File: src/rtl/ifetch_prefetch_if.sv
// Signal bundle between the instruction prefetcher, the instruction memory port,
// the redirect source and the decode stage.
interface ifetch_prefetch_if;
    logic        ibus_req;
    logic [31:0] ibus_addr;
    logic [31:0] ibus_rdata;
    logic        ibus_bdone;
    logic        redirect_valid;
    logic [31:0] redirect_pc;
    logic        inst_valid;
    logic        inst_ready;
    logic [31:0] inst;
    logic [31:0] inst_pc;

    modport master (
        output ibus_req, ibus_addr, inst_valid, inst, inst_pc,
        input  ibus_rdata, ibus_bdone, redirect_valid, redirect_pc, inst_ready
    );

    modport slave (
        input  ibus_req, ibus_addr, inst_valid, inst, inst_pc,
        output ibus_rdata, ibus_bdone, redirect_valid, redirect_pc, inst_ready
    );
endinterface

File: src/rtl/ifetch_prefetch.sv
// Instruction prefetcher: sequential word fetch into a small {pc, word} FIFO,
// flushed and restarted by redirects.
module ifetch_prefetch #(
    parameter logic [31:0] RESET_PC = 32'h0000_0000,
    parameter int          DEPTH    = 2
) (
    input  logic               clk,
    input  logic               rst,
    ifetch_prefetch_if.master  bus
);
    localparam int PTR_W = $clog2(DEPTH);
    localparam int CNT_W = $clog2(DEPTH + 1);
    localparam logic [CNT_W-1:0] FULL = CNT_W'(DEPTH);

    typedef enum logic {BOOT = 1'b0, RUN = 1'b1} state_t;

    state_t             r_state;
    state_t             w_state_next;
    logic [31:0]        r_fpc;
    logic [CNT_W-1:0]   r_count;
    logic [PTR_W-1:0]   r_wr_ptr;
    logic [PTR_W-1:0]   r_rd_ptr;
    logic [31:0]        r_pc_mem   [DEPTH];
    logic [31:0]        r_word_mem [DEPTH];

    logic               w_ibus_req;
    logic               w_push;
    logic               w_pop;
    logic               w_inst_valid;
    logic [31:0]        w_redirect_pc;

    always_ff @(posedge clk) begin
        if (rst) begin
            r_state <= BOOT;
        end else begin
            r_state <= w_state_next;
        end
    end

    always_comb begin
        w_state_next = r_state;
        w_ibus_req   = 1'b0;
        case (r_state)
            BOOT: w_state_next = RUN;
            RUN: begin
                w_state_next = RUN;
                w_ibus_req   = !bus.redirect_valid && (r_count < FULL);
            end
            default: w_state_next = BOOT;
        endcase
    end

    // Push/pop are qualified by redirect so a flush cycle drops both.
    assign w_push        = w_ibus_req && bus.ibus_bdone;
    assign w_inst_valid  = (r_count != '0);
    assign w_pop         = w_inst_valid && bus.inst_ready && !bus.redirect_valid;
    assign w_redirect_pc = bus.redirect_pc & 32'hFFFF_FFFC;

    assign bus.ibus_req   = w_ibus_req;
    assign bus.ibus_addr  = r_fpc;
    assign bus.inst_valid = w_inst_valid;
    assign bus.inst       = r_word_mem[r_rd_ptr];
    assign bus.inst_pc    = r_pc_mem[r_rd_ptr];

    always_ff @(posedge clk) begin
        if (rst) begin
            r_fpc    <= RESET_PC;
            r_count  <= '0;
            r_wr_ptr <= '0;
            r_rd_ptr <= '0;
        end else if (bus.redirect_valid) begin
            r_fpc    <= w_redirect_pc;
            r_count  <= '0;
            r_wr_ptr <= '0;
            r_rd_ptr <= '0;
        end else begin
            if (w_push) begin
                r_fpc    <= r_fpc + 32'd4;
                r_wr_ptr <= r_wr_ptr + PTR_W'(1);
            end
            if (w_pop) begin
                r_rd_ptr <= r_rd_ptr + PTR_W'(1);
            end
            case ({w_push, w_pop})
                2'b10:   r_count <= r_count + CNT_W'(1);
                2'b01:   r_count <= r_count - CNT_W'(1);
                default: r_count <= r_count;
            endcase
        end
    end

    // Per-entry storage; only the slot under the write pointer takes a push.
    genvar gi;
    generate
        for (gi = 0; gi < DEPTH; gi++) begin : g_entry
            always_ff @(posedge clk) begin
                if (w_push && (r_wr_ptr == PTR_W'(gi))) begin
                    r_pc_mem[gi]   <= r_fpc;
                    r_word_mem[gi] <= bus.ibus_rdata;
                end
            end
        end
    endgenerate
endmodule

File: src/flat_wrapper.sv
// flat-port wrapper written by rule: the top's interface ports become plain ports
module ifetch_prefetch_flat 
#(
    parameter logic [31:0] RESET_PC = 32'h0000_0000,
    parameter int          DEPTH    = 2
)
  (clk, rst, bus_ibus_req, bus_ibus_addr, bus_inst_valid, bus_inst, bus_inst_pc, bus_ibus_rdata, bus_ibus_bdone, bus_redirect_valid, bus_redirect_pc, bus_inst_ready);
  ifetch_prefetch_if bus_i ();
  input  logic clk;
  input  logic rst;
  output wire logic [$bits(bus_i.ibus_req)-1:0] bus_ibus_req;
  output wire logic [$bits(bus_i.ibus_addr)-1:0] bus_ibus_addr;
  output wire logic [$bits(bus_i.inst_valid)-1:0] bus_inst_valid;
  output wire logic [$bits(bus_i.inst)-1:0] bus_inst;
  output wire logic [$bits(bus_i.inst_pc)-1:0] bus_inst_pc;
  input wire logic [$bits(bus_i.ibus_rdata)-1:0] bus_ibus_rdata;
  input wire logic [$bits(bus_i.ibus_bdone)-1:0] bus_ibus_bdone;
  input wire logic [$bits(bus_i.redirect_valid)-1:0] bus_redirect_valid;
  input wire logic [$bits(bus_i.redirect_pc)-1:0] bus_redirect_pc;
  input wire logic [$bits(bus_i.inst_ready)-1:0] bus_inst_ready;
  assign bus_ibus_req = bus_i.ibus_req;
  assign bus_ibus_addr = bus_i.ibus_addr;
  assign bus_inst_valid = bus_i.inst_valid;
  assign bus_inst = bus_i.inst;
  assign bus_inst_pc = bus_i.inst_pc;
  assign bus_i.ibus_rdata = bus_ibus_rdata;
  assign bus_i.ibus_bdone = bus_ibus_bdone;
  assign bus_i.redirect_valid = bus_redirect_valid;
  assign bus_i.redirect_pc = bus_redirect_pc;
  assign bus_i.inst_ready = bus_inst_ready;
  ifetch_prefetch #(.RESET_PC(RESET_PC), .DEPTH(DEPTH)) u_core (.clk(clk), .rst(rst), .bus(bus_i));
endmodule
File: config.mk
export PLATFORM = ihp-sg13g2
export DESIGN_NAME = ifetch_prefetch_flat
export DESIGN_NICKNAME = d
export VERILOG_FILES = /design/src/rtl/ifetch_prefetch_if.sv /design/src/rtl/ifetch_prefetch.sv /design/src/flat_wrapper.sv
export SDC_FILE = /design/constraint.sdc
export NUM_CORES = 1
export LEC_CHECK = 0
export ABC_AREA = 1
export BUFFER_PORTS_ARGS = -buffer_cell sg13g2_buf_2
export CORE_MARGIN = 20
export CORE_UTILIZATION = 55
export CTS_CLUSTER_DIAMETER = 100
export DETAILED_ROUTE_END_ITERATION = 16
export MAX_ROUTING_LAYER = Metal4
export PLACE_DENSITY = 0.79
export SYNTH_ARGS = -nofsm -noshare
export SYNTH_HDL_FRONTEND = slang
export SYNTH_SLANG_ARGS = --single-unit
File: constraint.sdc
create_clock -name clk -period 2.7 [get_ports clk]
set_clock_uncertainty 0.2 [all_clocks]
set_input_delay 0.405 -clock clk [delete_from_list [all_inputs] [get_ports clk]]
set_output_delay 0.405 -clock clk [all_outputs]
set_load 0.02 [all_outputs]
==> results of run 1 <==
==> sequential cells by signal (all words and copies together), names as in the netlist, named ones only <==
register and cells:
u_core.r_pc_mem 60, u_core.r_word_mem 64, u_core.r_wr_ptr 1, u_core.r_count 2
u_core.r_rd_ptr 1, u_core.bus.ibus_addr 30, u_core.r_state 1
==> what timing repair did <==
action | 4_1_cts | 5_1_grt
hold buffers | 7 | 1
hold endpoints to repair | 8 | 1
endpoints found under the setup margin | 6 | 7
setup buffers | 2 | 17
resized for setup | 0 | 6
pin swaps | 2 | 11
==> cell families after synthesis <==
family | share of synthesized area [%]
multiplexers | 8.39
other | 0.108
AO/OA/AOI/OAI | 13.5
AND/OR/NAND/NOR | 13.2
flip-flops | 58.5
XOR/XNOR | 0.217
buffers and inverters | 6.08
==> power breakdown <==
part / switching (W) / internal (W)
Sequential: 0.000118 / 0.00365
Combinational: 0.000385 / 0.000293
Clock: 0.000759 / 0.00175
Total: 0.00126 / 0.00569
==> synthesized netlist by cell type, drive strengths merged <==
cell	instances	area share, %
mux2	62	8.4
buf	52	2.9
nand3	31	2.1
nand4	5	0.41
o21ai	69	4.7
xnor2	2	0.22
a22oi	26	2.1
dfrbpq	160	58
nor3	8	0.81
tiehi	1	0.054
a221oi	3	0.32
and3	1	0.095
nor2	74	4.0
a21oi	94	6.4
inv	79	3.2
nand2b	3	0.20
nand2	103	5.6
tielo	1	0.054
==> area by class of cell <==
type                       instances  area, sq um  share of cell area [%]
sequential                       160         7840                    43.4
inverter                          79          434                    2.40
clock buffer                      49         1500                    8.33
timing repair buffer             267         2350                    13.0
tie                              164         1190                    6.59
multi-input combinational        481         4740                    26.2
==> per-layer routing <==
layer	vias up	wire (um)	track usage, %
Metal4	0	580	0
Metal3	94	12200	15.0
Metal1	3415	-	-
Metal5	-	0	-
Metal2	2828	15200	24.2
==> layout by cell type, fill, tap and decap left out <==
| master | count |
|---|---|
| a21oi_1 | 93 |
| nor3_1 | 3 |
| buf_1 | 87 |
| mux2_1 | 62 |
| and3_1 | 1 |
| buf_8 | 34 |
| inv_2 | 2 |
| o21ai_1 | 69 |
| buf_4 | 2 |
| nor3_2 | 5 |
| nor2_1 | 74 |
| nand2_2 | 1 |
| nand2b_1 | 3 |
| dlygate4sd3_1 | 8 |
| dfrbpq_1 | 157 |
| nand2_1 | 102 |
| a22oi_1 | 26 |
| nand4_1 | 5 |
| xnor2_1 | 2 |
| tiehi | 160 |
| nand3_1 | 31 |
| inv_1 | 77 |
| a21oi_2 | 1 |
| buf_2 | 169 |
| dfrbpq_2 | 3 |
| tielo | 4 |
| buf_16 | 16 |
| a221oi_1 | 3 |
==> tightest hold or removal path, stage by stage <==
cell and delay, ns:
buf_2 0.06, inv_1 0.04, a21oi_1 0.05
==> final timing paths <==
check / start / to / slack, ns / cells after the start
setup / recovery: u_core.bus.ibus_addr[3]$_SDFFE_PP0P_ / u_core.bus.ibus_addr[31]$_SDFFE_PP0P_ / 0.01 / 16
hold / removal: bus_ibus_rdata[23] / u_core.r_word_mem[1][23]$_DFFE_PP_ / 0.02 / 3
hold reg to reg: u_core.r_count[0]$_SDFFE_PP0P_ / u_core.r_count[0]$_SDFFE_PP0P_ / 0.07 / 1
setup reg to reg: u_core.bus.ibus_addr[3]$_SDFFE_PP0P_ / u_core.bus.ibus_addr[31]$_SDFFE_PP0P_ / 0.01 / 16
==> per-stage QoR <==
stage | instances | TNS (ns) | setup slack, ns | cell area [sq um] | total power, W
3_5_place_dp | 1124 | -0.244 | -0.0814 | 16300 | 0.00445
6_report | 1200 | 0 | 0.0106 | 18100 | 0.00696
4_1_cts | 1182 | 0 | 0.0175 | 17900 | 0.00698
2_1_floorplan | 936 | 0 | 0.107 | 14600 | 0.00417
3_3_place_gp | 1124 | 0 | 0.0635 | 16300 | 0.00442
5_1_grt | 1200 | -0.799 | -0.185 | 18100 | 0.00719
==> metrics.cfg, run 1 <==
[setup_path]
worstPathRequired_ns=2.74
path_delay_family=simple AND/OR/NAND/NOR gates
cp-end-kind=flop
arrival_ns=2.73
critPathLaunchType=flop
cpPeakStageDelay_ns=0.23
cp_slowest_cell=nand4_1
crit_buf_inv=2
crit_path_cell_trace=nand3_1 > nor3_2 > nand4_1 > buf_2 > nor3_2 > nand4_1 > nor3_2 > nand4_1 > buf_2 > nor3_2 > nand4_1 > nor3_2 > nand3_1 > nand2_1 > nand3_1 > a21oi_2
crit_type=reg2reg
cp_max_fo=4
cp_common_cell=nor3_2

[cts]
htree_num_levels=5
clk_latency_ns=0.37
cts.sinks=160
cts_root_buffer=buf_8
path_clk_slew_ns=0.02
cts_buffers=49
clockBufferDepth=3
cts_tree=done

[yosys]
ys_seq_elements=160
ys_warn_count=1
synth-seq-area-share_pct=58.5
syn_area_sq_um=13400
synthCells=774
avgSynthCellArea_sq_um=17.3
ys_types=21

[die]
taps=0
io_pins=167
die_x_um=196
start_util_pct=57.0
coreArea_sq_um=23500
die_h_um=196
fp-row-count=40
dieArea_sq_um=38500

[detailed_routing]
postRouteAntennaNets=0
wl_um=28000
drt_iter0_markers=330
drc=0
vias_per_cell=5.28
firstDrtPassIters=4
wire_per_inst_um=23.4
num_vias=6337

[final_layout]
fin_util_pct=76.8
drive_above_1_share_pct=19.4
num-fill-cells=999
antennaDiodeCount=0
nNetsFinal=1271
syn_to_final_growth_pct=34.7

[status]
status=finished with violations
violations=max-fanout violations

[sta]
fmax_mhz=372
hold_violations=0
finalHoldWorstSlack_ns=0.0208
finalCritPeriodShare_pct=99.6
rsz0062_at_grt=true
maxSlewHeadroom_pct=84.0
period_needed_ns=2.69
drv_fanout=1
report.final.slew_viol_count=0
worst_slew_pin_slew_ns=0.402
setup_viol=0

[global_route]
grt_max_degree=17
gr-total-overflow=0
antenna_found_initial=0
grt_pass1_vias=6673
groute.usage.overall_pct=13.2
grt_pass1_wl_um=42800

[power_and_ir_drop]
cellLeakagePower_nw=468
peakVddDrop_mv=3.29
cellPowerDensity_nw_per_um2=385

[job]
cap_violations=0

[place]
dp_hpwl_um=21100
place.gp.congestion=0.698
numPortBuffers=160

[min_path]
holdCritPathClass=in2reg

Note: power is estimated with default switching activity, not from simulation.
==> run 2: changes to the inputs <==
Settings changed: CORE_ASPECT_RATIO set to 1.2.
==> metrics.cfg, run 2 (same netlist as run 1, synthesis figures left out) <==
[power_and_ir_drop]
peakVddDrop_mv=5.31
cellPowerDensity_nw_per_um2=389
power_w=0.00694
cellLeakagePower_nw=483

[sta]
setup_viol=0
rsz0062_at_grt=true
setup_ws_ns=0.0820
report.final.slew_viol_count=0
maxSlewHeadroom_pct=85.4
finalCritPeriodShare_pct=97.0
hold_violations=0
fin_tns_setup_ns=0
period_needed_ns=2.62
fmax_mhz=382
drv_fanout=1
worst_slew_pin_slew_ns=0.366

[cts]
cts_root_buffer=buf_8
cts_buffers=49
htree_num_levels=5
clk_latency_ns=0.37
clockBufferDepth=3
path_clk_slew_ns=0.03
cts_tree=done
cts.sinks=160

[status]
violations=max-fanout violations
status=finished with violations

[final_layout]
regMostFlops=u_core.r_word_mem
largest_reg_flops=64
num-fill-cells=1033
antennaDiodeCount=0
nNetsFinal=1259
layout_common_cells=163 x buf_2, 160 x tiehi, 159 x dfrbpq_1
fin_cells=1188
post-route-cell-area_sq_um=17900
syn_to_final_growth_pct=33.4
mostFrequentLayoutCell=buf_2
drive_above_1_share_pct=18.8

[place]
place.gp.congestion=0.696
dpl_cell_area_sq_um=16200
numPortBuffers=160
place_ws_ns=0.0724
dp_cells=1124
dp_hpwl_um=20800

[die]
die_h_um=211
io_pins=167
taps=0
dieArea_sq_um=38500
die_x_um=182
coreArea_sq_um=23600
fp-row-count=44
start_util_pct=56.7

[detailed_routing]
drc=0
firstDrtPassIters=4
num_vias=6245
postRouteAntennaNets=0
wire_per_inst_um=22.5
vias_per_cell=5.26
drt_iter0_markers=237
wl_um=26700

[setup_path]
cp_max_fo=4
crit_type=reg2reg
crit_buf_inv=1
path_delay_family=simple AND/OR/NAND/NOR gates
arrival_ns=2.65
worstPathRequired_ns=2.73
cpPeakStageDelay_ns=0.19
crit_path_cell_trace=nand3_1 > nor3_2 > nand4_1 > buf_2 > nor3_2 > nand4_1 > nor3_2 > nand4_1 > nor3_2 > nand4_1 > nor3_2 > nand2_1 > nand2_1 > nand3_1 > a21oi_1
cp_slowest_cell=dfrbpq_2
critPathLaunchType=flop
cp-end-kind=flop
cp_common_cell=nor3_2

[global_route]
grt_pass1_wl_um=42600
groute.usage.overall_pct=13.0
grt_max_degree=17
gr-total-overflow=0
antenna_found_initial=0
grt_pass1_vias=6573

[job]
cap_violations=0

[min_path]
holdCritPathClass=in2reg

==> run 2: changes by cell type in the layout (fill, tap and decap cells not counted), moves of 2 or more <==
cell,delta
buf_1,+2
buf_2,-6
dfrbpq_1,+2
dfrbpq_2,-2
dlygate4sd3_1,-7
==> run 2: cell type report <==
type / count / area [sq um] / area share [%]
Clock buffer: 49 / 1500 / 8.42
Inverter: 79 / 432 / 2.42
Multi-Input combinational cell: 481 / 4740 / 26.5
Sequential cell: 160 / 7840 / 43.9
Tie cell: 164 / 1190 / 6.66
Timing Repair Buffer: 255 / 2170 / 12.1
==> run 2: final timing paths <==
check | from | slack, ns | to | cells past startpoint
setup / recovery | u_core.bus.ibus_addr[2]$_SDFFE_PP0P_ | 0.08 | u_core.bus.ibus_addr[30]$_SDFFE_PP0P_ | 15
hold / removal | bus_ibus_rdata[28] | 0.02 | u_core.r_word_mem[1][28]$_DFFE_PP_ | 3
setup reg to reg | u_core.bus.ibus_addr[2]$_SDFFE_PP0P_ | 0.08 | u_core.bus.ibus_addr[30]$_SDFFE_PP0P_ | 15
hold reg to reg | u_core.r_count[0]$_SDFFE_PP0P_ | 0.07 | u_core.r_count[0]$_SDFFE_PP0P_ | 1
==> run 2: per-stage QoR <==
| step | hold WS [ns] | utilization, % |
|---|---|---|
| after floorplan | 0.0465 | - |
| after global placement | 0.0623 | 68.7 |
| after detailed placement | 0.0667 | 68.7 |
| after CTS | 0.00372 | 75.1 |
| after global routing | 0.00403 | 75.6 |
| final | 0.0232 | 75.6 |
==> run 2: routing by layer <==
metal / track usage [%] / wire length, um
Metal2: 23.9 / 14600
Metal3: 14.6 / 11600
Metal4: 0.0232 / 544
Metal5: - / 0
==> run 2: what timing repair did <==
action,in CTS,in global routing
setup buffers,0,14
hold endpoints to repair,0,1
endpoints found under the setup margin,0,7
gates resized for setup,0,3
hold buffers,0,1
==> run 2: worst min-delay path, cell delays in order <==
cell and delay, ns:
buf_2 0.06, inv_1 0.04, a21oi_1 0.05
==> run 2: power by group <==
| group | switching, W | internal, W | total (W) |
|---|---|---|---|
| logic | 0.000378 | 0.000286 | 0.000665 |
| clock network | 0.000766 | 0.00175 | 0.00252 |
| registers | 0.000116 | 0.00364 | 0.00376 |
| total | 0.00126 | 0.00569 | 0.00694 |
==> run 3: changes to the inputs <==
Settings changed: BUFFER_PORTS_ARGS -buffer_cell sg13g2_buf_2 to -buffer_cell sg13g2_buf_4, MAX_ROUTING_LAYER Metal4 to unset.
==> metrics.cfg, run 3 (same netlist as run 1, synthesis figures left out) <==
[place]
dp_hpwl_um=21000
numPortBuffers=160
dp_cells=1126
place.gp.congestion=0.558
place_ws_ns=-0.000647

[sta]
drv_fanout=1
finalHoldWorstSlack_ns=0.0246
worst_slew_pin_slew_ns=0.429
maxSlewHeadroom_pct=82.9
report.final.slew_viol_count=0
setup_ws_ns=0.0559
rsz0062_at_grt=true
period_needed_ns=2.64
hold_violations=0
setup_viol=0
fmax_mhz=378
finalCritPeriodShare_pct=97.9

[power_and_ir_drop]
p_sw_w=0.00128
p_int_w=0.00578
power_w=0.00706
peakVddDrop_mv=7.26
comb_power_share_pct=10.9
swShare_pct=18.2
seq_power_share_pct=53.3
clkPwrFrac_pct=35.9
cellPowerDensity_nw_per_um2=375
cellLeakagePower_nw=442

[setup_path]
timing.rr.end=u_core.bus.ibus_addr[29]$_SDFFE_PP0P_
cp_max_fo=5
reg2reg_from=u_core.bus.ibus_addr[2]$_SDFFE_PP0P_
worstPathRequired_ns=2.73
cp-end-kind=flop
critPathLaunchType=flop
r2r_slack_ns=0.06
arrival_ns=2.68
crit_type=reg2reg
ff2ff_path_depth=16

[detailed_routing]
dr_wl_metal3_um=11800
vias_per_cell=5.31
wl_metal2_um=14700
drc=0
wl_um=27300
postRouteAntennaNets=0
num_vias=6359
wire_per_inst_um=22.8
drt_iter0_markers=276
firstDrtPassIters=4
metal4WireLength_um=745

[final_layout]
layout_common_cells=160 x tiehi, 160 x buf_4, 159 x dfrbpq_1
drive_above_1_share_pct=19.5
regMostFlops=u_core.r_word_mem
fin_cells=1197
antennaDiodeCount=0
multiInputGateArea_sq_um=4750
syn_to_final_growth_pct=40.7
fin_util_pct=79.8
largest_reg_flops=64
nNetsFinal=1268
num-fill-cells=985
seq_area_sq_um=7840

[cts]
cts.sinks=160
clk_latency_ns=0.36
cts_buffers=49
htree_num_levels=5
clockBufferDepth=3
path_clk_slew_ns=0.02
cts_root_buffer=buf_8
cts_tree=done

[global_route]
grt_max_degree=17
gr-total-overflow=0
groute.usage.overall_pct=9.55
antenna_found_initial=0
grt_pass1_wl_um=42800
grt_pass1_vias=6723

[job]
cap_violations=0

[die]
die_x_um=182
start_util_pct=56.7
fp-row-count=44
dieArea_sq_um=38500
die_h_um=211
taps=0
coreArea_sq_um=23600
io_pins=167

[status]
status=finished with violations
violations=max-fanout violations

[min_path]
min_from=bus_ibus_rdata[23]
holdCritPathClass=in2reg
hold_depth=3
hold_path_end=u_core.r_word_mem[1][23]$_DFFE_PP_

==> run 3: repair_timing <==
action | CTS | global route
resized for setup | 0 | 10
setup buffers | 1 | 16
endpoints found under the setup margin | 1 | 7
hold buffers | 0 | 5
hold endpoints to repair | 0 | 5
pin swaps | 1 | 9
==> run 3: stage by stage <==
stage / setup TNS [ns] / cell area [sq um]
after floorplan: 0 / 14600
after global routing: -0.855 / 18900
after CTS: 0 / 18600
after global placement: 0 / 17100
final: 0 / 18900
after detailed placement: -0.000647 / 17100
==> run 3: metal layers <==
layer	part of all wire, %	vias to the layer above	global-route usage (%)
Metal2	54	2847	24.2
Metal4	2.7	0	0.290
Metal5	0	-	0
Metal1	-	3396	-
Metal3	43	116	14.8
==> run 3: final cells by class <==
cell class / count / share of cell area, %
Multi-Input combinational cell: 481 / 25.2
Inverter: 79 / 2.31
Tie cell: 164 / 6.31
Timing Repair Buffer: 264 / 16.6
Sequential cell: 160 / 41.6
Clock buffer: 49 / 7.97
==> run 3: how the worst max path moves through the flow <==
stage                                         start                                    end  slack, ns  cells past startpoint
6_report       u_core.bus.ibus_addr[2]$_SDFFE_PP0P_  u_core.bus.ibus_addr[29]$_SDFFE_PP0P_       0.06                     16
3_5_place_dp   u_core.bus.ibus_addr[2]$_SDFFE_PP0P_  u_core.bus.ibus_addr[31]$_SDFFE_PP0P_    -0.0006                     14
3_3_place_gp   u_core.bus.ibus_addr[2]$_SDFFE_PP0P_  u_core.bus.ibus_addr[31]$_SDFFE_PP0P_       0.09                     14
5_1_grt        u_core.bus.ibus_addr[4]$_SDFFE_PP0P_  u_core.bus.ibus_addr[31]$_SDFFE_PP0P_      -0.16                     15
2_1_floorplan  u_core.bus.ibus_addr[4]$_SDFFE_PP0P_  u_core.bus.ibus_addr[31]$_SDFFE_PP0P_       0.11                     14
4_1_cts        u_core.bus.ibus_addr[2]$_SDFFE_PP0P_  u_core.bus.ibus_addr[31]$_SDFFE_PP0P_       0.02                     15
==> run 3: power groups by stage <==
stage	sequential (W)	clock [W]	combinational (W)
2_1_floorplan	0.00376	0	0.000404
3_3_place_gp	0.00378	0	0.000741
4_1_cts	0.00377	0.00256	0.000765
5_1_grt	0.00379	0.00266	0.000845
3_5_place_dp	0.00379	0	0.000758
6_report	0.00376	0.00253	0.000767
==> run 3: worst max-delay path: stages, from the launching register on <==
cell      delay [ns]
dfrbpq_2        0.18
nand3_1         0.14
nor3_2          0.17
nand4_1         0.12
buf_2           0.12
nor3_2          0.13
nand4_1         0.19
nor3_2          0.18
nand4_1         0.20
nor3_2          0.17
nand4_1         0.17
nor3_2          0.18
buf_1           0.12
inv_2           0.04
nand2_2         0.03
nand3_1         0.08
a21oi_1         0.08
